**config.mk**
```make
export PLATFORM = asap7
export DESIGN_NAME = range_finder_mc
export DESIGN_NICKNAME = d
export VERILOG_FILES = /design/src/rtl/range_finder_mc.sv
export SDC_FILE = /design/constraint.sdc
export NUM_CORES = 1
export LEC_CHECK = 0
export ABC_CLOCK_PERIOD_IN_PS = 470
export BUFFER_PORTS_ARGS = -buffer_cell BUFx4_ASAP7_75t_R
export CORE_ASPECT_RATIO = 1.4
export CORE_MARGIN = 1
export CORE_UTILIZATION = 57
export CORNER = BC
export CTS_BUF_LIST = BUFx4_ASAP7_75t_R BUFx8_ASAP7_75t_R
export CTS_CLUSTER_SIZE = 30
export DETAILED_ROUTE_END_ITERATION = 8
export PLACE_DENSITY = 0.79
export SKIP_CTS_REPAIR_TIMING = 1
export SYNTH_ARGS = -nofsm -noshare
export SYNTH_HDL_FRONTEND = slang
export SYNTH_SLANG_ARGS = --single-unit
```
**constraint.sdc**
```tcl
# times in ps, capacitances in fF
create_clock -name clock -period 470 [get_ports clock]
set_clock_uncertainty 5 [all_clocks]
set_input_delay 23.5 -clock clock [delete_from_list [all_inputs] [get_ports clock]]
set_output_delay 23.5 -clock clock [all_outputs]
set_load 5 [all_outputs]
```
**src/rtl/range_finder_mc.sv**
```systemverilog
// range_finder_mc: per-channel max/min/range/count sessions over a shared tagged sample bus, one valid/ready result port.
// Define RANGE_FINDER_SIGNED_EN to compare samples as two's complement.
module range_finder_mc #(
  parameter int WIDTH = 16,
  parameter int CHANNELS = 4,
  parameter int CH_W = (CHANNELS > 1) ? $clog2(CHANNELS) : 1,
  parameter int CNT_W = 8
) (
  input  logic                clock,
  input  logic                reset,
  input  logic [WIDTH-1:0]    data_in,
  input  logic [CH_W-1:0]     chan,
  input  logic                sample_valid,
  input  logic                go,
  input  logic                finish,
  output logic                res_valid,
  input  logic                res_ready,
  output logic [CH_W-1:0]     res_chan,
  output logic [WIDTH-1:0]    res_max,
  output logic [WIDTH-1:0]    res_min,
  output logic [WIDTH-1:0]    res_range,
  output logic [CNT_W-1:0]    res_count,
  output logic [CHANNELS-1:0] debug_error,
  output logic                overflow
);
  typedef enum logic [1:0] {IDLE, ACTIVE, ERROR} state_t;
  state_t           st_q  [CHANNELS];
  state_t           st_d  [CHANNELS];
  logic [WIDTH-1:0] max_q [CHANNELS];
  logic [WIDTH-1:0] max_d [CHANNELS];
  logic [WIDTH-1:0] min_q [CHANNELS];
  logic [WIDTH-1:0] min_d [CHANNELS];
  logic [CNT_W-1:0] cnt_q [CHANNELS];
  logic [CNT_W-1:0] cnt_d [CHANNELS];
  logic             samp, chan_ok, launch;
  logic [WIDTH-1:0] upd_max, upd_min;
  logic [CNT_W-1:0] cnt_inc;

  function automatic logic gt(input logic [WIDTH-1:0] a, input logic [WIDTH-1:0] b);
`ifdef RANGE_FINDER_SIGNED_EN
    return $signed(a) > $signed(b);
`else
    return a > b;
`endif
  endfunction

  assign samp    = sample_valid | go | finish;
  assign chan_ok = {1'b0, chan} < (CH_W+1)'(CHANNELS);
  assign upd_max = gt(data_in, max_q[chan]) ? data_in : max_q[chan];
  assign upd_min = gt(min_q[chan], data_in) ? data_in : min_q[chan];
  assign cnt_inc = &cnt_q[chan] ? cnt_q[chan] : cnt_q[chan] + CNT_W'(1);

  always_comb begin
    st_d   = st_q;
    max_d  = max_q;
    min_d  = min_q;
    cnt_d  = cnt_q;
    launch = 1'b0;
    if (samp && chan_ok) begin
      if (go && !finish) begin
        st_d[chan]  = ACTIVE;
        max_d[chan] = data_in;
        min_d[chan] = data_in;
        cnt_d[chan] = CNT_W'(1);
      end else if (st_q[chan] != ACTIVE) begin
        st_d[chan] = finish ? ERROR : st_q[chan];
      end else if (go) begin
        st_d[chan] = ERROR;
      end else begin
        max_d[chan] = upd_max;
        min_d[chan] = upd_min;
        cnt_d[chan] = cnt_inc;
        st_d[chan]  = finish ? IDLE : ACTIVE;
        launch      = finish;
      end
    end
  end

  always_ff @(posedge clock or posedge reset) begin
    if (reset) begin
      for (int i = 0; i < CHANNELS; i++) begin
        st_q[i]  <= IDLE;
        max_q[i] <= '0;
        min_q[i] <= '0;
        cnt_q[i] <= '0;
      end
    end else begin
      st_q  <= st_d;
      max_q <= max_d;
      min_q <= min_d;
      cnt_q <= cnt_d;
    end
  end

  // A launch into an unconsumed result is dropped and flagged; otherwise it loads.
  always_ff @(posedge clock or posedge reset) begin
    if (reset) begin
      res_valid <= 1'b0;
      res_chan  <= '0;
      res_max   <= '0;
      res_min   <= '0;
      res_range <= '0;
      res_count <= '0;
      overflow  <= 1'b0;
    end else if (launch && res_valid && !res_ready) begin
      overflow <= 1'b1;
    end else if (launch) begin
      res_valid <= 1'b1;
      res_chan  <= chan;
      res_max   <= upd_max;
      res_min   <= upd_min;
      res_range <= upd_max - upd_min;
      res_count <= cnt_inc;
    end else if (res_ready) begin
      res_valid <= 1'b0;
    end
  end

  for (genvar g = 0; g < CHANNELS; g++) begin : g_err
    assign debug_error[g] = st_q[g] == ERROR;
  end
endmodule

```
==> flow_metrics.tcl, run 1 <==
set metrics [dict create \
    status "finished, final reports clean" \
    rows 85 \
    cp.required_ps 525 \
    worst_path_most_repeated_cell "OA211x2" \
    hold_viol 0 \
    timing.critical_path.buf_inv 2 \
    synth_area_leaders "DFFASRHQNx1 (39%), OA211x2 (9.0%), AOI21x1 (5.6%)" \
    syn_inst 1588 \
    clk_pin_slew_ps 15 \
    cts_tree "done" \
    num_vias 17100 \
    post-route-period-util 0.951 \
    initial_utilization 0.580 \
    crit_family "compound AO/OA/AOI/OAI gates" \
    drt-m2-wl_mm 1.58 \
    place_hpwl_mm 4.01 \
    synth_top_area_share 0.393 \
    min_from "data_in[3]" \
    overflow 0 \
    area_delta_synth_final_pct 14.4 \
    placed_area_um2 244 \
    initialDrtViolationCount 573 \
    dr.pass1.iters 7 \
    worst-setup-path-type "reg2reg" \
    grt_start_max_net_pins 67 \
    cts_sinks 228 \
    async_flop_share 1.00 \
    dp_cells 2054 \
    powerDensity_nw_per_um2 14300 \
    boundaryPins 88 \
    postLayoutCoreUtil 0.664 \
    antenna_cells 0 \
    drive_gt1_frac 0.355 \
    m4_length_um 729 \
    arrival_ps 501 \
    hold_path.class "in2reg" \
    critical_path.startpoint "max_q[8]" \
    r2r-start "max_q[8]" \
    port_buffers 87 \
    viasPerCell 8.08 \
    grt_pass1_wl_mm 8.44 \
    period_needed_ps 447 \
    peakVddDrop_v 0.0112 \
    p_leak_nw 130 \
    rsz0062_at_grt "false" \
    fp.dieH_um 25.2 \
    cts_root_buf "BUFx8" \
    drv_cap 0 \
    cp_slowest_cell "DFFASRHQNx1" \
    wl_per_cell_um 2.65 \
    synth_commonest_cells "DFFASRHQNx1 (228), INVx1 (194), OA211x2 (169)" \
    finalNonFillerCells 2119 \
    drv_slew 0 \
    cp_max_fo 5 \
    dieArea_um2 470 \
    core-area_um2 379 \
    slowest_delay_ps 49 \
    worstPathCellList "NAND2x1, OA211x2, BUFx3, OAI21x1, AO22x1, OR5x1, OR3x1, BUFx3, AND4x1, OR4x1, OA211x2, OR3x1, AO21x1, AO21x2, AO21x2, AO211x2, OA211x2" \
    max_freq_mhz 2240 \
    ys_warn_count 1 \
    synthFlopType "DFFASRHQNx1" \
    ys_seq_elements 228 \
    grt_pass1_vias 15400 \
    post-synth-top-count-cell "DFFASRHQNx1" \
    grt_util_all_layers 0.141 \
    m3WireLength_mm 3.00 \
    end_kind "flop" \
    slew-limit-headroom 0.454 \
    yosys.cell_types.count 51 \
    clock_latency_ps 67 \
    syn_avg_cell_area_um2 0.139 \
    htreeDepth 1 \
    ant_nets 0 \
    cts_buffers 26 \
    finalSetupViolations 0 \
    drc 0 \
    synth_largest_area_cell "DFFASRHQNx1" \
    die_x_um 18.6 \
    final_area_um2 252 \
    critPathLaunchType "flop" \
    worstMarginPinSlew_ps 175 \
    yosysSeqAreaShare 0.393 \
    routabilityCongestion 0.620 \
    nets 1954 \
    cts_buffer_depth 3 \
    synth_area_um2 220 \
    wl_mm 5.61 \
    setup_tns_ps 0 \
]
layout make-up:
type,instances,area (um2)
repair buffers,205,19.8
clock buffers,41,6.37
flip-flops and latches,228,86.4
multi-input cells,1044,115
inverters,196,8.65
fillers,2013,128
clock inverters,7,0.452
tie cells,228,9.97
well taps,170,4.96
logic make-up (layout without fill, tap and decap cells):
| family | Yosys count | after routing | share of synthesized area |
|---|---|---|---|
| simple gates | 374 | 374 | 0.155 |
| fa+ha+maj | 18 | 18 | 0.0111 |
| buf+inv | 315 | 449 | 0.0840 |
| xor+xnor | 42 | 42 | 0.0308 |
| flops | 228 | 228 | 0.393 |
| compound gates | 610 | 610 | 0.326 |
| other cells | 1 | 228 | 0.000199 |
layer usage:
metal,vias up,track usage,part of all wire
M1,6042,-,-
M2,9445,0.299,0.28
M3,1480,0.315,0.54
M4,154,0.0244,0.13
M5,3,0.0477,0.052
M6,0,0,0.00036
M7,-,0,0
worst register-to-register path, stage by stage, from the launching register on:
cell	delay (ps)
DFFASRHQNx1	49
NAND2x1	14
OA211x2	22
BUFx3	15
OAI21x1	7
AO22x1	27
OR5x1	47
OR3x1	29
BUFx3	17
AND4x1	14
OR4x1	34
OA211x2	28
OR3x1	25
AO21x1	20
AO21x2	23
AO21x2	24
AO211x2	17
OA211x2	25
flip-flops by register name, summed over array words and instances (netlist names):
register	flops
max_q	64
min_q	64
cnt_q	32
res_max	16
res_min	16
res_range	16
res_count	8
st_q	8
res_chan	2
overflow	1
res_valid	1
stage by stage:
step / setup slack, ps / hold WS (ps) / power, mW
after CTS: 31.5 / -27.3 / 3.59
after global routing: 17.2 / 3.11 / 3.70
final: 23.2 / 4.04 / 3.60
after global placement: 6.85 / 32.1 / 2.97
after floorplan: 8.72 / 21.4 / 2.57
after detailed placement: 4.17 / 32.7 / 2.99
path summary, 6_finish.rpt:
check / end / slack [ps] / cells after the start
worst max-delay path: res_range[15] / 23 / 17
worst min-delay path: max_q[3] / 4 / 4
worst max register to register: res_range[15] / 23 / 17
worst min register to register: cnt_q[8] / 33 / 1
max in group asynchronous: res_max[6] / 351 / 5
min in group asynchronous: st_q[3] / 9 / 4
power breakdown:
part	total [mW]	internal [mW]	switching, mW
logic	1.83	0.890	0.936
registers	1.16	1.01	0.154
clock network	0.616	0.347	0.269
placed cells by master (no fill, tap or decap), types with 9 or more instances in the layout:
cell / count
NAND2x1: 124
AO21x1: 97
AOI211x1: 14
DFFASRHQNx1: 228
AND2x2: 88
OA211x2: 169
INVx1: 193
AO22x1: 22
TIEHIx1: 228
AO32x1: 30
BUFx4: 98
OR4x1: 10
BUFx8: 30
BUFx2: 17
XNOR2x2: 33
OR3x1: 31
AO221x1: 39
AND4x1: 11
OAI21x1: 24
OR2x2: 18
BUFx3: 87
BUFx6f: 14
NOR2x1: 58
AO211x2: 9
AND3x1: 14
AOI21x1: 106
MAJx2: 17
OA21x2: 71
Note: power is estimated with default switching activity, not from simulation.
==> run 2, diff against run 1 <==
--- a/config.mk
+++ b/config.mk
@@ -7,9 +7,11 @@
 export LEC_CHECK = 0
 export ABC_CLOCK_PERIOD_IN_PS = 470
 export BUFFER_PORTS_ARGS = -buffer_cell BUFx4_ASAP7_75t_R
+export CELL_PAD_IN_SITES_DETAIL_PLACEMENT = 1
+export CELL_PAD_IN_SITES_GLOBAL_PLACEMENT = 2
 export CORE_ASPECT_RATIO = 1.4
 export CORE_MARGIN = 1
-export CORE_UTILIZATION = 57
+export CORE_UTILIZATION = 39
 export CORNER = BC
 export CTS_BUF_LIST = BUFx4_ASAP7_75t_R BUFx8_ASAP7_75t_R
 export CTS_CLUSTER_SIZE = 30
==> flow_metrics.tcl, run 2 (same netlist as run 1, synthesis figures left out) <==
set metrics [dict create \
    initial_utilization 0.395 \
    gr-usage-m3 0.265 \
    rrSetupSlack_ps 19 \
    grt_util_m4 0.0179 \
    boundaryPins 88 \
    worst-setup-path-type "reg2reg" \
    slew-limit-headroom 0.433 \
    multiInputGateArea_um2 115 \
    cts_buffer_depth 3 \
    drv_slew 0 \
    grt_util_all_layers 0.115 \
    drv_cap 0 \
    core-area_um2 557 \
    layout_common_cells "DFFASRHQNx1 (228), TIEHIx1 (228), INVx1 (193)" \
    routabilityCongestion 0.611 \
    cp_slowest_cell "DFFASRHQNx1" \
    drc 0 \
    period_needed_ps 451 \
    arrival_ps 496 \
    worstSetupPathDepth 18 \
    r2r_end "res_range[12]" \
    cts_tree "done" \
    slowest_delay_ps 48 \
    r2r-start "max_q[40]" \
    top_usage_layer "M3" \
    hold_viol 0 \
    overflow 0 \
    p_leak_nw 135 \
    end_kind "flop" \
    grt_pass1_vias 16200 \
    cts_sinks 228 \
    drive_gt1_frac 0.374 \
    cp.required_ps 516 \
    dp_cells 2152 \
    dieArea_um2 664 \
    clock_latency_ps 66 \
    cp_max_fo 4 \
    htreeDepth 1 \
    grt_pass1_wl_mm 9.50 \
    ant_nets 0 \
    critPathLaunchType "flop" \
    wl_per_cell_um 2.89 \
    viasPerCell 7.89 \
    seqCellArea_um2 86.4 \
    worstPathCellList "NAND2x1, OA211x2, OR3x1, AO22x1, OR5x1, BUFx3, OA31x2, AO32x1, OR3x1, INVx1, FAx1, AO21x1, AO221x1, AND4x2, OA211x2, AOI211x1, XNOR2x1, AO21x1" \
    clk_pin_slew_ps 12 \
    top_regs "max_q: 64 flops, min_q: 64 flops, cnt_q: 32 flops" \
    status "finished, final reports clean" \
    num_vias 17500 \
    powerDensity_nw_per_um2 14300 \
    cts_buffers 27 \
    worstSetupEndpoint "res_range[12]" \
    post-route-period-util 0.959 \
    crit_family "compound AO/OA/AOI/OAI gates" \
    antenna_cells 0 \
    wl_mm 6.41 \
    worstMarginPinSlew_ps 181 \
    nets 2018 \
    grt_start_max_net_pins 65 \
    reg2regPathDepth 18 \
    area_delta_synth_final_pct 17.5 \
    finalNonFillerCells 2215 \
    fillers 3627 \
    die_x_um 22.1 \
    initialDrtViolationCount 437 \
    critical_path.startpoint "max_q[40]" \
    dr.pass1.iters 4 \
    fp.dieH_um 30.1 \
    hold_path.class "in2reg" \
    timing.critical_path.buf_inv 2 \
    place_ws_ps -5.45 \
    port_buffers 87 \
    setup_tns_ps 0 \
    max_freq_mhz 2220 \
    place_hpwl_mm 4.63 \
    rsz0062_at_grt "false" \
    worst_slack_ps 19.3 \
    peakVddDrop_v 0.00729 \
    finalSetupViolations 0 \
    m2_usage 0.244 \
    rows 103 \
    cts_root_buf "BUFx8" \
]
run 2: power by group:
group          internal (mW)  switching, mW
clock network          0.337          0.274
registers               1.01          0.157
logic                  0.965          0.966
run 2: area by class of cell:
type                            count  area share
Tap cell                          206      0.0232
Clock buffer                       38      0.0237
Sequential cell                   228       0.334
Inverter                          196      0.0335
Tie cell                          228      0.0386
Clock inverter                      7     0.00181
Multi-Input combinational cell   1044       0.445
Timing Repair Buffer              268      0.0996
run 2: per-layer routing:
layer | wire length, um | vias up
M5 | 213 | 0
M6 | 0 | 0
M7 | 0 | -
M1 | - | 6167
M2 | 2190 | 10200
M3 | 3500 | 968
M4 | 505 | 149
run 2: how the worst min path moves through the flow:
stage	start	to	slack (ps)	cells after the start
6_report	finish	overflow	3	4
5_1_grt	finish	overflow	2	4
4_1_cts	finish	res_valid	-28	2
3_5_place_dp	cnt_q[8]	cnt_q[8]	32	1
3_3_place_gp	cnt_q[8]	cnt_q[8]	32	1
2_1_floorplan	finish	res_valid	21	1
run 2: worst min-delay path: stages:
cell and delay [ps]:
BUFx2 10, BUFx4 19, AND2x2 16, AO21x1 15
run 2: stage by stage:
step	total power [mW]	util	hold WS [ps]	cell area, um2
floorplan	2.57	-	21.4	230
global placement	3.09	0.450	32.1	251
detailed placement	3.10	0.450	32.5	251
CTS	3.72	0.462	-27.6	257
global route	3.82	0.464	1.90	258
finish	3.71	0.464	3.36	258
==> run 3, diff against run 2 <==
--- a/config.mk
+++ b/config.mk
@@ -9,7 +9,6 @@
 export BUFFER_PORTS_ARGS = -buffer_cell BUFx4_ASAP7_75t_R
 export CELL_PAD_IN_SITES_DETAIL_PLACEMENT = 1
 export CELL_PAD_IN_SITES_GLOBAL_PLACEMENT = 2
-export CORE_ASPECT_RATIO = 1.4
 export CORE_MARGIN = 1
 export CORE_UTILIZATION = 39
 export CORNER = BC
==> flow_metrics.tcl, run 3 (same netlist as run 1, synthesis figures left out) <==
set metrics [dict create \
    wl_per_cell_um 2.86 \
    cts_sinks 228 \
    area_delta_synth_final_pct 17.7 \
    finalPower_mw 3.73 \
    m4_length_um 499 \
    layout_common_cells "DFFASRHQNx1 (228), TIEHIx1 (228), INVx1 (193)" \
    dp_cells 2125 \
    grt_pass1_wl_mm 9.42 \
    powerDensity_nw_per_um2 14400 \
    routabilityCongestion 0.609 \
    worstMarginPinSlew_ps 229 \
    peakVddDrop_v 0.00322 \
    worst_slack_ps 15.3 \
    critical_path.startpoint "max_q[40]" \
    core-area_um2 557 \
    rrSetupSlack_ps 15 \
    setup_tns_ps 0 \
    drive_gt1_frac 0.377 \
    port_buffers 87 \
    place_ws_ps -21.5 \
    viasPerCell 7.96 \
    cts_tree "done" \
    initial_utilization 0.395 \
    dr.pass1.iters 5 \
    arrival_ps 502 \
    clk_pin_slew_ps 11 \
    cts_buffer_depth 3 \
    reg2regPathDepth 19 \
    end_kind "flop" \
    cp_max_fo 5 \
    postLayoutCoreUtil 0.465 \
    grt_util_all_layers 0.112 \
    cts_root_buf "BUFx8" \
    hold_path.class "in2reg" \
    post-route-period-util 0.968 \
    grt_pass1_vias 16400 \
    num_vias 17400 \
    m3WireLength_mm 3.35 \
    max_freq_mhz 2200 \
    drv_slew 0 \
    cp.required_ps 518 \
    fp.dieH_um 25.8 \
    finalSetupViolations 0 \
    drc 0 \
    antenna_cells 0 \
    boundaryPins 88 \
    rows 87 \
    drt-m2-wl_mm 2.26 \
    status "finished, final reports clean" \
    overflow 0 \
    ant_nets 0 \
    period_needed_ps 455 \
    die_x_um 25.8 \
    place_hpwl_mm 4.55 \
    wl_mm 6.28 \
    initialDrtViolationCount 560 \
    htreeDepth 1 \
    clock_latency_ps 67 \
    finalNonFillerCells 2193 \
    p_leak_nw 137 \
    cts_buffers 29 \
    rsz0062_at_grt "false" \
    r2r-start "max_q[40]" \
    hold_viol 0 \
    critPathLaunchType "flop" \
    drv_cap 0 \
    worst-setup-path-type "reg2reg" \
    grt_start_max_net_pins 63 \
    worstSetupEndpoint "res_range[12]" \
    r2r_end "res_range[12]" \
    top_regs "max_q: 64 flops, min_q: 64 flops, cnt_q: 32 flops" \
    nets 2025 \
    slew-limit-headroom 0.284 \
    dieArea_um2 663 \
]
-- run 3: changes by cell type in the layout (fill, tap and decap cells not counted) --
cell / change
BUFx3: +6
BUFx8: +5
BUFx4: +4
INVx2: -3
BUFx6f: -1
INVx4: -1
-- run 3: layout make-up --
class | instances | area, um2
fillers | 3578 | 298
multi-input cells | 1044 | 115
flip-flops and latches | 228 | 86.4
repair buffers | 273 | 26.1
tie cells | 228 | 9.97
inverters | 196 | 8.65
clock buffers | 47 | 7.42
well taps | 174 | 5.07
clock inverters | 3 | 0.204
-- run 3: worst max-delay path, cell delays in order (launching register included) --
cell         delay (ps)
DFFASRHQNx1          49
NAND2x1              13
OA211x2              23
BUFx6f               13
OAI21x1               6
AO22x1               25
OR5x1                46
BUFx3                20
NOR3x1               13
AO22x1               19
OR4x1                17
NOR2x1               12
FAx1                 28
OA22x2               27
AO221x1              25
AND4x2               35
OA211x2              23
AOI211x1             10
XNOR2x1              12
AO21x1               15
-- run 3: worst min-delay path by stage --
stage                      endpoint         from  slack, ps  cells after the start
after floorplan           res_valid       finish         21                      1
after global placement     cnt_q[8]     cnt_q[8]         33                      1
after detailed placement   cnt_q[8]     cnt_q[8]         33                      1
after CTS                 res_valid       finish        -31                      2
after global routing      max_q[36]   data_in[4]          2                      4
final                     min_q[44]  data_in[12]          5                      4
-- run 3: power by group --
group	switching (mW)	internal, mW
combinational	0.949	0.944
clock	0.275	0.401
sequential	0.155	1.01
total	1.38	2.35
-- run 3: per-stage QoR --
stage               instance area [um2]  hold WS (ps)
finish                              259          5.05
global route                        259          1.61
CTS                                 258         -30.8
detailed placement                  250          32.8
global placement                    250          33.2
floorplan                           230          21.4
-- run 3: routing by layer --
layer,track usage,up-vias,share of wire
M5,0.0188,0,0.026
M7,0,-,0
M6,0,0,0
M3,0.253,1019,0.53
M1,-,6184,-
M2,0.246,10100,0.36
M4,0.0195,159,0.080
